`src/rtl/zilla_hazard_unit.sv`:
```
// Pipeline hazard unit: load-use interlock, MDU multicycle stall with watchdog, branch-flush bubble.
// Latency: all control outputs combinational from current inputs and registered EX shadows/FSM state.
// Backpressure: stall_pipeline freezes PC, IF/ID and ID/EX; a flush or a load-use hazard turns ID/EX into a bubble.
//
// Ports:
//   hzd_clk, hzd_rst              clock, asynchronous active-high reset
//   id_rs1/id_rs2, *_used         source registers of the ID instruction and whether they are read
//   id_rd, id_mem_rd_en           destination and load flag of the ID instruction
//   id_mdu_op, mdu_done_i         multicycle div/rem issue and its completion pulse
//   flush_i                       taken branch/jump resolved in EX
//   stall_pipeline, pc_wr_en_o,
//   if_id_wr_en_o, id_ex_bubble_o pipeline control
//   mdu_timeout_o                 one-cycle watchdog abort pulse
//   stall_cnt_o                   saturating stall-cycle counter
module zilla_hazard_unit #(
   parameter int GPR_ADDR_WIDTH = 5,
   parameter int MDU_TIMEOUT    = 64
) (
   input  logic                      hzd_clk,
   input  logic                      hzd_rst,
   input  logic [GPR_ADDR_WIDTH-1:0] id_rs1,
   input  logic [GPR_ADDR_WIDTH-1:0] id_rs2,
   input  logic                      id_rs1_used,
   input  logic                      id_rs2_used,
   input  logic [GPR_ADDR_WIDTH-1:0] id_rd,
   input  logic                      id_mem_rd_en,
   input  logic                      id_mdu_op,
   input  logic                      mdu_done_i,
   input  logic                      flush_i,
   output logic                      stall_pipeline,
   output logic                      pc_wr_en_o,
   output logic                      if_id_wr_en_o,
   output logic                      id_ex_bubble_o,
   output logic                      mdu_timeout_o,
   output logic [15:0]               stall_cnt_o
);

   typedef enum logic {
      ST_IDLE     = 1'b0,
      ST_MDU_WAIT = 1'b1
   } state_t;

   localparam logic [6:0] WCNT_LAST = 7'(MDU_TIMEOUT - 1);

   state_t                    state_q, state_d;
   logic [6:0]                wcnt_q, wcnt_d;
   logic [GPR_ADDR_WIDTH-1:0] ex_rd_q, ex_rd_d;
   logic                      ex_load_q, ex_load_d;
   logic [15:0]               stall_cnt_q, stall_cnt_d;

   logic load_use;
   logic stall_s;
   logic bubble_s;
   logic timeout_s;

   // x0 is hardwired zero, so a load targeting it never creates a hazard.
   assign load_use = ex_load_q && (ex_rd_q != '0) &&
                     ((id_rs1_used && (id_rs1 == ex_rd_q)) ||
                      (id_rs2_used && (id_rs2 == ex_rd_q)));

   always_comb begin
      state_d   = state_q;
      wcnt_d    = wcnt_q;
      ex_rd_d   = ex_rd_q;
      ex_load_d = ex_load_q;
      stall_s   = 1'b0;
      bubble_s  = 1'b0;
      timeout_s = 1'b0;

      case (state_q)
         ST_IDLE: begin
            // A flush kills the dependent instruction anyway, so it overrides the interlock.
            stall_s  = load_use && !flush_i;
            bubble_s = load_use || flush_i;
            // The bubble clears ex_load, which guarantees the load-use stall lasts one cycle.
            if (bubble_s) begin
               ex_rd_d   = '0;
               ex_load_d = 1'b0;
            end else begin
               ex_rd_d   = id_rd;
               ex_load_d = id_mem_rd_en;
            end
            if (id_mdu_op && !stall_s && !flush_i) begin
               state_d = ST_MDU_WAIT;
               wcnt_d  = '0;
            end
         end
         ST_MDU_WAIT: begin
            // Flush and load-use are not evaluated here: the instruction in EX predates any branch.
            // A completing MDU on the last allowed cycle is treated as done, not aborted.
            timeout_s = !mdu_done_i && (wcnt_q == WCNT_LAST);
            stall_s   = !mdu_done_i && !timeout_s;
            if (mdu_done_i || timeout_s) begin
               state_d = ST_IDLE;
            end else begin
               wcnt_d = wcnt_q + 7'd1;
            end
         end
         default: state_d = ST_IDLE;
      endcase

      stall_cnt_d = stall_cnt_q;
      if (stall_s && (stall_cnt_q != 16'hFFFF)) begin
         stall_cnt_d = stall_cnt_q + 16'd1;
      end
   end

   always_ff @(posedge hzd_clk or posedge hzd_rst) begin
      if (hzd_rst) begin
         state_q     <= ST_IDLE;
         wcnt_q      <= '0;
         ex_rd_q     <= '0;
         ex_load_q   <= 1'b0;
         stall_cnt_q <= '0;
      end else begin
         state_q     <= state_d;
         wcnt_q      <= wcnt_d;
         ex_rd_q     <= ex_rd_d;
         ex_load_q   <= ex_load_d;
         stall_cnt_q <= stall_cnt_d;
      end
   end

   assign stall_pipeline = stall_s;
   assign pc_wr_en_o     = !stall_s;
   assign if_id_wr_en_o  = !stall_s;
   assign id_ex_bubble_o = bubble_s;
   assign mdu_timeout_o  = timeout_s;
   assign stall_cnt_o    = stall_cnt_q;

endmodule
```
`config.mk`:
```
export PLATFORM = asap7
export DESIGN_NAME = zilla_hazard_unit
export DESIGN_NICKNAME = d
export VERILOG_FILES = /design/src/rtl/zilla_hazard_unit.sv
export SDC_FILE = /design/constraint.sdc
export NUM_CORES = 1
export LEC_CHECK = 0
export BUFFER_PORTS_ARGS = -buffer_cell BUFx4_ASAP7_75t_R
export CORE_MARGIN = 2
export CORE_UTILIZATION = 55
export CORNER = BC
export CTS_CLUSTER_SIZE = 10
export DETAILED_ROUTE_END_ITERATION = 16
export GPL_ROUTABILITY_DRIVEN = 0
export PLACE_DENSITY = 0.81
export SYNTH_ARGS = -nofsm -noshare
export SYNTH_HDL_FRONTEND = slang
export SYNTH_SLANG_ARGS = --single-unit
```
`constraint.sdc`:
```
# times in ps, capacitances in fF
create_clock -name hzd_clk -period 310 [get_ports hzd_clk]
set_clock_uncertainty 10 [all_clocks]
set_input_delay 15.5 -clock hzd_clk [delete_from_list [all_inputs] [get_ports hzd_clk]]
set_output_delay 15.5 -clock hzd_clk [all_outputs]
set_load 0.5 [all_outputs]
```
`asap7_excerpts/config.mk`:
```
# Excerpt of asap7/config.mk
# A value set with ?= is a default, which the design's own settings replace.
export DONT_USE_CELLS          = *x1p*_ASAP7* *xp*_ASAP7*
export DONT_USE_CELLS          += SDF* ICG*
export MIN_ROUTING_LAYER       ?= M2
export MIN_CLK_ROUTING_LAYER   ?= M4
export MAX_ROUTING_LAYER       ?= M7
```
`asap7_excerpts/tech.lef`:
```
# Excerpt of asap7/lef/asap7_tech_1x_201209.lef
LAYER M2
  TYPE ROUTING ;
  DIRECTION HORIZONTAL ;
  WIDTH 0.018 ;
  PITCH 0.045 0.036 ;
END M2
LAYER M3
  TYPE ROUTING ;
  DIRECTION VERTICAL ;
  PITCH 0.036 ;
  WIDTH 0.018 ;
END M3
LAYER M4
  TYPE ROUTING ;
  DIRECTION HORIZONTAL ;
  PITCH 0.048 ;
  WIDTH 0.024 ;
END M4
LAYER M5
  TYPE ROUTING ;
  DIRECTION VERTICAL ;
  PITCH 0.048 ;
  WIDTH 0.024 ;
END M5
LAYER M6
  TYPE ROUTING ;
  DIRECTION HORIZONTAL ;
  PITCH 0.064 ;
  WIDTH 0.032 ;
END M6
LAYER M7
  TYPE ROUTING ;
  DIRECTION VERTICAL ;
  PITCH 0.064 ;
  WIDTH 0.032 ;
  TYPE ROUTING ;
  DIRECTION VERTICAL ;
END M7
# Excerpt of asap7/lef/asap7sc7p5t_28_R_1x_220121a.lef
SITE asap7sc7p5t
  CLASS CORE ;
  SIZE 0.054 BY 0.270 ;
END asap7sc7p5t
```
`asap7_excerpts/setRC.tcl`:
```
# Excerpt of asap7/setRC.tcl
# kohm/um and fF/um, for estimates until the routed wires are extracted.
set_layer_rc -layer M2 -resistance 4.62311E-02 -capacitance 1.84542E-01
set_layer_rc -layer M3 -resistance 3.63251E-02 -capacitance 1.53955E-01
set_layer_rc -layer M4 -resistance 2.03083E-02 -capacitance 1.89434E-01
set_layer_rc -layer M5 -resistance 1.93005E-02 -capacitance 1.71593E-01
set_layer_rc -layer M6 -resistance 1.18619E-02 -capacitance 1.76146E-01
set_layer_rc -layer M7 -resistance 1.25311E-02 -capacitance 1.47030E-01
set_wire_rc -signal -resistance 3.23151E-02 -capacitance 1.73323E-01
set_wire_rc -clock -resistance 5.13971E-02 -capacitance 1.44549E-01
```
`asap7_excerpts/cells.lib`:
```
/* Excerpt of the cell library that the flow read, with its values unchanged. Cells: for some kinds
   of gate, the type with the most instances after synthesis (run 1). Some cells of the worst setup
   path after layout (run 1) are included. Some of that path's arcs have their delay table, with
   only the index points near the path's slews and loads. Of an arc's conditions, only those that
   set its delay on the path are kept. The other tables are samples, cut to their first index
   points. Units and nominal conditions, the same in each file, are given once. Everything else is
   left out. */
/* asap7/lib/NLDM/asap7sc7p5t_AO_RVT_FF_nldm_211120.lib.gz */
library (asap7sc7p5t_AO_RVT_FF_nldm_211120) {
  delay_model : table_lookup;
  capacitive_load_unit (1,ff);
  leakage_power_unit : "1pW";
  time_unit : "1ps";
  voltage_unit : "1V";
  nom_temperature : 0;
  nom_voltage : 0.77;
  operating_conditions (PVT_0P77V_0C) {
    process : 1;
    temperature : 0;
    voltage : 0.77;
  }
  lu_table_template (delay_template_7x7_x1) {
    variable_1 : input_net_transition;
    variable_2 : total_output_net_capacitance;
  }
  cell (AO32x1_ASAP7_75t_R) {
    area : 0.11664;
    pin (Y) {
      direction : output;
      function : "(A1 * A2 * A3) + (B1 * B2)";
      timing () {
        related_pin : "A2";
        timing_sense : positive_unate;
        timing_type : combinational;
        when : "(A1 * A3 * B1 * !B2)";
        cell_rise (delay_template_7x7_x1) {
          index_1 ("10, 20, 40, 80");
          index_2 ("2.88, 5.76, 11.52");
          values ( \
            "24.871, 32.8911, 48.1885", \
            "26.8521, 34.8816, 50.1866", \
            "29.887, 37.9838, 53.3464", \
            "34.0463, 42.2271, 57.631" \
          );
        }
      }
    }
    pin (A1) {
      direction : input;
      capacitance : 0.555933;
    }
    pin (A2) {
      direction : input;
      capacitance : 0.469737;
    }
    pin (A3) {
      direction : input;
      capacitance : 0.517448;
    }
    pin (B1) {
      direction : input;
      capacitance : 0.485909;
    }
    pin (B2) {
      direction : input;
      capacitance : 0.443089;
    }
  }
}
/* asap7/lib/NLDM/asap7sc7p5t_INVBUF_RVT_FF_nldm_220122.lib.gz */
library (asap7sc7p5t_INVBUF_RVT_FF_nldm_211120) {
  lu_table_template (delay_template_7x7_x1) {
    variable_1 : input_net_transition;
    variable_2 : total_output_net_capacitance;
  }
  power_lut_template (power_template_7x7_x1) {
    variable_1 : input_transition_time;
    variable_2 : total_output_net_capacitance;
  }
  cell (BUFx4_ASAP7_75t_R) {
    area : 0.10206;
    pin (Y) {
      direction : output;
      function : "A";
      timing () {
        related_pin : "A";
        timing_sense : positive_unate;
        timing_type : combinational;
        cell_fall (delay_template_7x7_x1) {
          index_1 ("5, 10, 20");
          index_2 ("2.88, 5.76");
          values ( \
            "18.9473, 21.5124", \
            "20.4529, 23.065", \
            "23.9217, 26.5185" \
          );
        }
      }
    }
    pin (A) {
      direction : input;
      capacitance : 0.581966;
    }
  }
  cell (INVx1_ASAP7_75t_R) {
    area : 0.04374;
    leakage_power () {
      value : 32.6162;
    }
    pin (Y) {
      direction : output;
      function : "!A";
      internal_power () {
        related_pin : "A";
        rise_power (power_template_7x7_x1) {
          index_1 ("5, 10");
          index_2 ("0.72, 1.44, 2.88");
          values ( \
            "0.156114, 0.160783, 0.164614", \
            "0.150311, 0.153121, 0.155965" \
          );
        }
      }
    }
    pin (A) {
      direction : input;
      capacitance : 0.683716;
    }
  }
}
/* asap7/lib/NLDM/asap7sc7p5t_SIMPLE_RVT_FF_nldm_211120.lib.gz */
library (asap7sc7p5t_SIMPLE_RVT_FF_nldm_250407) {
  lu_table_template (delay_template_7x7) {
    variable_1 : input_net_transition;
    variable_2 : total_output_net_capacitance;
  }
  cell (AND2x2_ASAP7_75t_R) {
    area : 0.08748;
    cell_leakage_power : 91.3895;
    leakage_power () {
      value : 91.3895;
    }
    pin (Y) {
      direction : output;
      function : "(A * B)";
    }
    pin (A) {
      direction : input;
      capacitance : 0.565527;
    }
    pin (B) {
      direction : input;
      capacitance : 0.577011;
    }
  }
  cell (AND4x1_ASAP7_75t_R) {
    area : 0.10206;
    pin (Y) {
      direction : output;
      function : "(A * B * C * D)";
      timing () {
        related_pin : "A";
        timing_sense : positive_unate;
        timing_type : combinational;
        cell_rise (delay_template_7x7) {
          index_1 ("5, 10, 20");
          index_2 ("0.72, 1.44, 2.88");
          values ( \
            "19.0343, 21.9196, 26.763", \
            "20.1919, 23.0759, 27.9072", \
            "22.7831, 25.654, 30.4707" \
          );
        }
      }
    }
    pin (A) {
      direction : input;
      capacitance : 0.65759;
    }
    pin (B) {
      direction : input;
      capacitance : 0.613859;
    }
    pin (C) {
      direction : input;
      capacitance : 0.612111;
    }
    pin (D) {
      direction : input;
      capacitance : 0.630056;
    }
  }
  cell (XOR2x2_ASAP7_75t_R) {
    area : 0.16038;
    pin (Y) {
      direction : output;
      function : "(A * !B) + (!A * B)";
      timing () {
        related_pin : "A";
        timing_sense : non_unate;
        timing_type : combinational;
        cell_rise (delay_template_7x7) {
          index_1 ("40, 80, 160");
          index_2 ("1.44, 2.88, 5.76");
          values ( \
            "31.3886, 34.001, 38.463", \
            "37.0121, 39.6316, 44.0942", \
            "45.4209, 48.0438, 52.5235" \
          );
        }
      }
    }
    pin (A) {
      direction : input;
      capacitance : 0.995826;
    }
    pin (B) {
      direction : input;
      capacitance : 1.08174;
    }
  }
}
/* asap7/lib/NLDM/asap7sc7p5t_SEQ_RVT_FF_nldm_220123.lib */
library (asap7sc7p5t_SEQ_RVT_FF_nldm_220123) {
  power_lut_template (passive_power_template_7x1) {
    variable_1 : input_transition_time;
  }
  cell (DFFASRHQNx1_ASAP7_75t_R) {
    area : 0.37908;
    leakage_power () {
      value : 190.671;
    }
    pin (QN) {
      direction : output;
      function : "IQN";
    }
    pin (CLK) {
      direction : input;
      capacitance : 0.503152;
      internal_power () {
        when : "(!D * !RESETN * !SETN * !QN)";
        rise_power (passive_power_template_7x1) {
          index_1 ("5, 10");
          values ( \
            "0.3345, 0.32966" \
          );
        }
      }
    }
    pin (D) {
      direction : input;
      capacitance : 0.623429;
    }
    pin (RESETN) {
      direction : input;
      capacitance : 0.802909;
    }
    pin (SETN) {
      direction : input;
      capacitance : 1.16446;
    }
    ff (IQN,IQNN) {
      clear : "!SETN";
      clocked_on : "CLK";
      next_state : "!D";
      preset : "!RESETN";
    }
  }
}
```
# Yosys cells after proc, flatten, opt, wreduce, memory -nomap -nowiden

Cells that the tools add are included.

Bits in latches: 0
Memories: 0
Memory bits (writable): 0
ROM bits: 0
Output and inout bits: 21
Bits of input ports: 23
Register bits: 30

Multiply operators: 0
Equality and inequality tests: 6
Div/mod/pow operators: 0
Magnitude comparators: 0
Reduce and logical (&&, ||, !) cells: 20
Add/subtract/negate cells: 2
Shift operators: 0
Muxes and demuxes: 11
Bitwise operators: 1

Operators with widths:

| cell                                          | count |
|---|---|
| adder 16 x 1 -> 16 bit, second input constant | 1 |
| inequality test 16 bit, second input constant | 1 |
| two-way mux 7 bit                             | 2 |
| one-hot mux 7 bit (2 select lines)            | 1 |
| == test 5 bit                                 | 2 |
| logical AND 1 bit                             | 10 |
| adder 7 x 1 -> 7 bit, second input constant   | 1 |
| == test 7 x 6 -> 1 bit, second input constant | 1 |
| logical NOT 1 bit                             | 5 |
| two-way mux 1 bit                             | 5 |
| two-way mux 5 bit                             | 1 |
| nonzero test 5 bit                            | 1 |
| inequality test 2 bit, second input constant  | 2 |
| one-hot mux 1 bit (2 select lines)            | 2 |
| logical OR 1 bit                              | 3 |
| AND reduction 2 bit                           | 1 |
| inverter 1 bit                                | 1 |

# Depth between registers and ports, before layout

Gate-level depths: netlist (run 1).

Depth in word-level cells: 10
Mapped depth: 8
Gate-level depth less buffers: 7

# Least setup slack after synthesis (run 1)

No wires, ideal clock.

Kind: flip-flop to flip-flop
Start point: register stall_cnt_q[2], in the netlist stall_cnt_o[2]
End point: register stall_cnt_q[12], in the netlist stall_cnt_o[12]
Arrival: 220.9 ps
Setup slack: 63.8 ps
Stages on the path, launching flop included: 8
Path buffers: 1
Period minus slack after synthesis: 246.2 ps
Cell sequence: DFFASRHQNx1 -> OR5x1 -> OR5x1 -> OA211x2 -> AO21x2 -> BUFx6f -> AND2x2 -> XNOR2x1

Longest elaborated chain between the ends: 2
Elaborated cells on any way between the ends: 3

Ends and longest elaborated chain:

| item                                                                           | RTL line | source |
|---|---|---|
| from (decl)                                                                    | 49       | `logic [15:0] stall_cnt_q, stall_cnt_d;` |
| from (signal assigned)                                                         | 120      | `stall_cnt_q <= stall_cnt_d;` |
| parallel branches: the longest is 2 deep, another holds adder 16 x 1 -> 16 bit | -        |  |

Several ways; the timed one is not identified.
A chain may end at the register's enable or synchronous reset.

# Worst setup path in the final report (run 1)

Start point: register ex_rd_q[3]
End point: output if_id_wr_en_o

Longest elaborated chain between the ends: 7
Elaborated cells on any way between the ends: 11

Ends and longest elaborated chain:

| item                                   | RTL line | source |
|---|---|---|
| from (decl)                            | 47       | `logic [GPR_ADDR_WIDTH-1:0] ex_rd_q, ex_rd_d;` |
| from (signal assigned)                 | 118      | `ex_rd_q <= ex_rd_d;` |
| == test 5 bit (on tied branches)       | 58, 59   |  |
| logical AND 1 bit (on tied branches)   | 58, 59   |  |
| logical OR 1 bit                       | 58       | `((id_rs1_used && (id_rs1 == ex_rd_q)) \|\|` |
| logical AND 1 bit (*)                  | 57       | `assign load_use = ex_load_q && (ex_rd_q != '0) &&` |
| logical AND 1 bit (*)                  | 73       | `stall_s = load_use && !flush_i;` |
| one-hot mux 1 bit (2 select lines) (*) | 70       | `case (state_q)` |
| logical NOT 1 bit (*)                  | 126      | `assign if_id_wr_en_o = !stall_s;` |
| to (decl)                              | 32       | `output logic if_id_wr_en_o,` |

Every way passes the cells marked *; elsewhere a longest branch is shown, timed or not.

# Use of the excerpt's cells after synthesis (run 1)

Instances and area:

| cell type        | count | total area (um2) |
|---|---|---|
| INVx1            | 38    | 1.662 |
| DFFASRHQNx1      | 30    | 11.372 |
| AND2x2           | 12    | 1.050 |
| XOR2x2           | 10    | 1.604 |
| AND4x1           | 8     | 0.816 |
| AO32x1           | 2     | 0.233 |
| other types (22) | 83    | 9.346 |
| all cells        | 183   | 26.084 |

# Worst setup path after layout (run 1), arc by arc

Extracted parasitics: loads include the wires, and delays are computed at the effective capacitance, not at the whole load.

Kind: flip-flop to output port
Launch clock arrival: 35.8 ps

Arcs:

| cell type   | pins      | edge in and out | input wire delay (ps) | slew at the input (ps) | fanout | output load (fF) | cell delay (ps) | arrival at the output (ps) |
|---|---|---|---|---|---|---|---|---|
| DFFASRHQNx1 | CLK to QN | rise to fall    | 0.0                   | 19.6                   | 5      | 5.49             | 59.6            | 95.4 |
| XOR2x2      | A to Y    | fall to rise    | 0.3                   | 40.6                   | 1      | 1.04             | 30.7            | 126.4 |
| AND4x1      | A to Y    | rise to rise    | 0.1                   | 8.2                    | 2      | 1.50             | 22.8            | 149.3 |
| AO32x1      | A2 to Y   | rise to rise    | 0.2                   | 15.1                   | 5      | 4.10             | 29.1            | 178.6 |
| AO32x1      | A2 to Y   | rise to rise    | 0.5                   | 30.1                   | 6      | 5.84             | 36.0            | 215.2 |
| INVx1       | A to Y    | rise to fall    | 1.3                   | 40.8                   | 2      | 1.20             | 11.8            | 228.4 |
| BUFx4       | A to Y    | fall to fall    | 0.1                   | 14.8                   | 1      | 0.71             | 20.1            | 248.6 |

Arrival: 248.6 ps
Data required time: 284.5 ps
Setup slack: 35.9 ps

==> results of run 1 <==
==> kinds of logic (layout without fill, tap and decap cells) <==
family / count (synthesis) / after routing
AND/OR/NAND/NOR: 54 / 54
other: 1 / 30
XOR/XNOR: 23 / 23
flip-flops: 30 / 30
buffers and inverters: 43 / 103
AO/OA/AOI/OAI: 32 / 32
==> layer usage <==
| layer | GRT usage | vias up |
|---|---|---|
| M2 | 0.113 | 1025 |
| M4 | 0.0226 | 33 |
| M1 | - | 737 |
| M3 | 0.117 | 117 |
| M5 | 0.0280 | 0 |
| M7 | 0 | - |
| M6 | 0 | 0 |
==> cells in the mapped netlist (5+ instances only) <==
cell and instances:
AND2x2 12, AND3x1 11, AND4x1 8, AO21x1 7, AO22x1 6, DFFASRHQNx1 30
INVx1 38, NOR2x1 8, OR3x1 6, XNOR2x1 8, XNOR2x2 5, XOR2x2 10
==> sequential cells by signal (all words and copies together) (netlist names) <==
signal,count
ex_load_q,1
stall_cnt_o,16
state_q,1
ex_rd_q,5
wcnt_q,7
==> worst max-delay path, stage by stage (launching register included) <==
cell and delay [ps]:
DFFASRHQNx1 60, XOR2x2 31, AND4x1 23, AO32x1 29
AO32x1 36, INVx1 12, BUFx4 20
==> worst min-delay path by stage <==
stage                             to  slack (ps)  cells after the start
final                     ex_rd_q[2]         0.4                      3
after global routing       wcnt_q[2]         0.4                      4
after CTS                 ex_rd_q[1]         0.1                      3
after detailed placement  ex_rd_q[1]          26                      2
after global placement    ex_rd_q[3]          25                      2
after floorplan            ex_load_q           8                      1
==> cell type report <==
cell class,count,area (um^2)
Clock buffer,8,0.846
Sequential cell,30,11.4
Timing Repair Buffer,57,5.42
Inverter,38,1.66
Multi-Input combinational cell,109,12.6
Tap cell,48,1.40
Tie cell,30,1.31
Fill cell,211,9.51
==> power groups by stage <==
stage               registers, mW  clock network, mW  logic, mW
CTS                         0.253              0.111      0.280
global placement            0.255                  0      0.274
global route                0.258              0.118      0.292
finish                      0.253              0.111      0.278
detailed placement          0.258                  0      0.275
floorplan                   0.248                  0      0.188
==> what timing repair did <==
action	4_1_cts	5_1_grt
endpoints found under the hold margin	7	0
gates resized for setup	0	0
hold buffers	13	0
==> qor.txt, run 1 <==
Root Buffer: BUFx2
Sequential power share: 0.394
Final Critical Period: 274 ps
M3 wire length: 277 um
Buffers on Ports: 43
Synth warn: 1
Commonest non-fill, non-tap cell in the layout: BUFx4
Synthesis-to-finish area growth: 32.6%
Setup Buffers After CTS: 0
Post-synth ARST share: 1.00
Hold/Removal Path Class: primary input to flip-flop
RSZ-0062 raised after global routing: no
Post-synthesis simple-gate area fraction: 0.191
Post-synthesis compound-gate area fraction: 0.145
Setup ws final: 35.9 ps
First-pass GRT wire length: 894 um
Fmax: 3650 MHz
DIE WIDTH: 10.9 um
Largest area contributor in the netlist: DFFASRHQNx1
N_diodes: 0
Final setup fails: 0
CP startpoint: ex_rd_q[3]
FF+latch count, synth: 30
Reg2reg start: stall_cnt_o[2]
Largest family of logic cells by synthesized area: simple AND/OR/NAND/NOR gates
Post-synthesis adder-cell area fraction: 0
Worst slew pin tran: 193 ps
Setup CP Type: flip-flop to primary output
XOR/XNOR share of the synthesized area: 0.146
Clock Pin Slew Worst Setup and Hold Paths: 20 ps
DRC: 0
Place WS: 48.1 ps
Status: complete, no violations
Syn Inst Count: 183
CTS max path bufs: 2
Global Route Usage Sum: 0.0575
Placed inst area: 32.8 um^2
Final wirelength: 537 um
Congestion Overflow GR: 0
Wire length on M2: 177 um
M4 Wirelength: 49 um
CTS Sinks: 30
Top routing layer used: M5
I/O pins: 44
Crit-path max FO: 6
Reg-to-reg endpoint: stall_cnt_o[11]
Combinational share of power: 0.433
Vias: 1912
Slew headroom: 0.395
Synth unique cells: 28
Nets: 294
Core box area: 44.1 um^2
Fin util: 0.784
Type of destination of the critical path: primary output
CP Capture Point: if_id_wr_en_o
Synth top area share: 0.436
Synth Flop Type: DFFASRHQNx1
Via density per instance: 5.98
Syn avg cell area: 0.143 um^2
Placement Rows: 24
VDD IR-drop max: 3410 uV
Final non-filler cell total: 320
Worst reg2reg path depth: 6
Die area: 119 um^2
Starting Density: 0.592
Switching Share: 0.340
CTS tree: done
P_int: 424 uW
WP data required: 285 ps
R2r setup slk: 44 ps
HP Start: flush_i
Clk pwr share: 0.173
Top post-synthesis cells by area: DFFASRHQNx1 44%, INVx1 6.4%, XOR2x2 6.1%, XNOR2x1 5.4%, AND2x2 4.0%
Inst Count DP: 299
Fin. max-slew vios: 0
Worst-Skew Late Latency: 36 ps
Setup TNS: 0 ps
Detailed Routing Iterations Pass 1: 4
NetSw: 218 uW
Most frequent cells in the layout: 43 x BUFx4, 38 x INVx1, 30 x DFFASRHQNx1, 30 x TIEHIx1, 19 x BUFx2
Maxcap violations: 0
Lkg Pwr: 18.6 nW
Hold Slack: 0.400 ps
Vias in the first global route: 1864
WP data arrival: 249 ps
Drt wl/cell: 1.68 um
Post-Syn Area: 26.1 um^2
Iter 0 DRT Violations: 37
ANT nets after route: 0
Final Hold Vio Count: 0
Tot Pwr: 642 uW
CTS buffer count: 5
Sequential share of the synthesized area: 0.436
Period utilisation layout: 0.884
Detail Placement HPWL: 411 um
H-tree depth: 2
Die Ht: 10.9 um
Largest net degree at the start of global routing: 31
Startpoint types: flip-flop
Share of post-route cells with drive strength above 1: 0.375
Pwr Density: 18600 nW/um^2
Fin area: 34.6 um^2
Power figures use the tool's default switching activity.
==> inputs of run 2 (changes only) <==
BUFFER_PORTS_ARGS = -buffer_cell BUFx2_ASAP7_75t_R   (was -buffer_cell BUFx4_ASAP7_75t_R)
CELL_PAD_IN_SITES_DETAIL_PLACEMENT = 1   (was not set)
CELL_PAD_IN_SITES_GLOBAL_PLACEMENT = 1   (was not set)
CORE_UTILIZATION = 43   (was 55)
PLACE_DENSITY = not set   (was 0.81)
PLACE_DENSITY_LB_ADDON = 0.1   (was not set)
==> qor.txt, run 2 (synthesis results as in run 1) <==
Period utilisation layout: 0.867 (-0.0177)
Crit-path max FO: 6 (unchanged)
Lkg Pwr: 17.3 nW (-7.0%)
Buffers on Ports: 43 (unchanged)
Starting Density: 0.447 (-0.145)
Final Critical Period: 269 ps (-5.49 ps)
Setup Buffers After CTS: 0 (unchanged)
Die area: 139 um^2 (+17%)
Final non-filler cell total: 335 (+4.7%)
Iter 0 DRT Violations: 53 (+43%)
Setup ws final: 41.3 ps (+5.49 ps)
Startpoint types: flip-flop
Resized cells post-CTS: 0 (unchanged)
Commonest non-fill, non-tap cell in the layout: BUFx2
Inst Count DP: 307 (+2.7%)
DIE WIDTH: 11.8 um (+8.3%)
Setup TNS: 0 ps (unchanged)
Status: complete, no violations
R2r setup slk: 44 ps (about the same)
Reg-to-reg endpoint: stall_cnt_o[11]
CP peak stage delay: 59 ps (about the same)
Largest net degree at the start of global routing: 31 (unchanged)
Max reg flops: 16 (unchanged)
Nets: 301 (+2.4%)
Drt wl/cell: 1.72 um (+2.5%)
Fin area: 34.1 um^2 (-1.5%)
Detail Placement HPWL: 448 um (+9.1%)
H-tree depth: 2 (unchanged)
Worst-Skew Late Latency: 37 ps (about the same)
Worst slew pin tran: 183 ps (-10.2 ps)
Global Route Usage Sum: 0.0524 (-0.00511)
Worst path most repeated cell: AO32x1
WP data arrival: 243 ps (-5 ps)
ANT nets after route: 0 (unchanged)
Pwr Density: 18300 nW/um^2 (-1.5%)
Slew headroom: 0.427 (+0.0319)
Vias: 1931 (+0.99%)
Fin. max-slew vios: 0 (unchanged)
Core box area: 58.4 um^2 (+32%)
DRC: 0 (unchanged)
CTS buffer count: 5 (unchanged)
Final setup fails: 0 (unchanged)
Hold depth: 4 (+1)
Most frequent cells in the layout: 69 x BUFx2, 38 x INVx1, 30 x DFFASRHQNx1, 30 x TIEHIx1, 12 x AND2x2
Congestion Overflow GR: 0 (unchanged)
Setup CP Type: flip-flop to primary output
Final Hold Vio Count: 0 (unchanged)
I/O pins: 44 (unchanged)
Placement Rows: 28 (+17%)
Placed inst area: 31.8 um^2 (-3.1%)
Maxcap violations: 0 (unchanged)
HP Start: flush_i
Place WS: 48.3 ps (+0.177 ps)
Slowest CP cell: DFFASRHQNx1
CTS Sinks: 30 (unchanged)
RSZ-0062 raised after global routing: no
Fin util: 0.584 (-0.201)
WP data required: 285 ps (about the same)
VDD IR-drop max: 3170 uV (-7.0%)
Via density per instance: 5.76 (-3.5%)
Worst reg2reg path depth: 6 (unchanged)
Hold buffers post-CTS: 20 (+7)
Final wirelength: 576 um (+7.3%)
Vias in the first global route: 1966 (+5.5%)
Reg2reg start: stall_cnt_o[2]
Hold/Removal Path Class: primary input to flip-flop
Cells along the critical path: XOR2x2, AND4x1, AO32x1, AO32x1, INVx1, BUFx2
First-pass GRT wire length: 938 um (+4.9%)
N_diodes: 0 (unchanged)
CTS tree: done
Detailed Routing Iterations Pass 1: 3 (-1)
Synthesis-to-finish area growth: 30.6%
Worst Hold Path EP: ex_rd_q[0]
Die Ht: 11.8 um (+8.3%)
Type of destination of the critical path: primary output
Root Buffer: BUFx2
Fmax: 3720 MHz (+2.0%)
Share of post-route cells with drive strength above 1: 0.391 (+0.0157)
Clock Pin Slew Worst Setup and Hold Paths: 23 ps (+3 ps)
CTS max path bufs: 2 (unchanged)
[run 2: worst max-delay path by stage]
stage / startpoint / end / slack (ps)
floorplan: stall_cnt_o[2] / stall_cnt_o[12] / 64
global placement: stall_cnt_o[2] / stall_cnt_o[4] / 52
detailed placement: stall_cnt_o[2] / stall_cnt_o[4] / 48
CTS: ex_rd_q[3] / pc_wr_en_o / 40
global route: ex_rd_q[3] / pc_wr_en_o / 30
finish: ex_rd_q[3] / pc_wr_en_o / 41
[run 2: layout make-up]
cell class / count / area, um^2
clock buffers: 8 / 0.846
fillers: 471 / 24.3
inverters: 38 / 1.66
multi-input cells: 109 / 12.6
flip-flops and latches: 30 / 11.4
well taps: 56 / 1.63
tie cells: 30 / 1.31
repair buffers: 64 / 4.68
[run 2: where the power goes]
group,internal [mW],total (mW),switching [mW]
clock network,0.0618,0.112,0.0501
logic,0.146,0.258,0.112
registers,0.194,0.253,0.0596
total,0.402,0.623,0.222
[run 2: metal layers]
layer | share of wire | track usage | routed length (um)
M4 | 0.090 | 0.0248 | 52
M2 | 0.34 | 0.0969 | 197
M7 | 0 | 0 | 0
M6 | 0 | 0 | 0
M5 | 0.050 | 0.0211 | 29
M3 | 0.51 | 0.112 | 296
[run 2: critical path: cells and delay by family, from the launching register on]
family                 cells  cell delay (ps)
AO/OA/AOI/OAI              2               65
flip-flops                 1               59
XOR/XNOR                   1               30
buffers and inverters      2               27
AND/OR/NAND/NOR            1               22
[run 2: per-stage QoR]
step	hold WS [ps]	power, mW
after floorplan	8.04	0.437
after global placement	19.6	0.504
after detailed placement	20.0	0.508
after CTS	8.99	0.628
after global routing	10.6	0.649
final	9.25	0.623
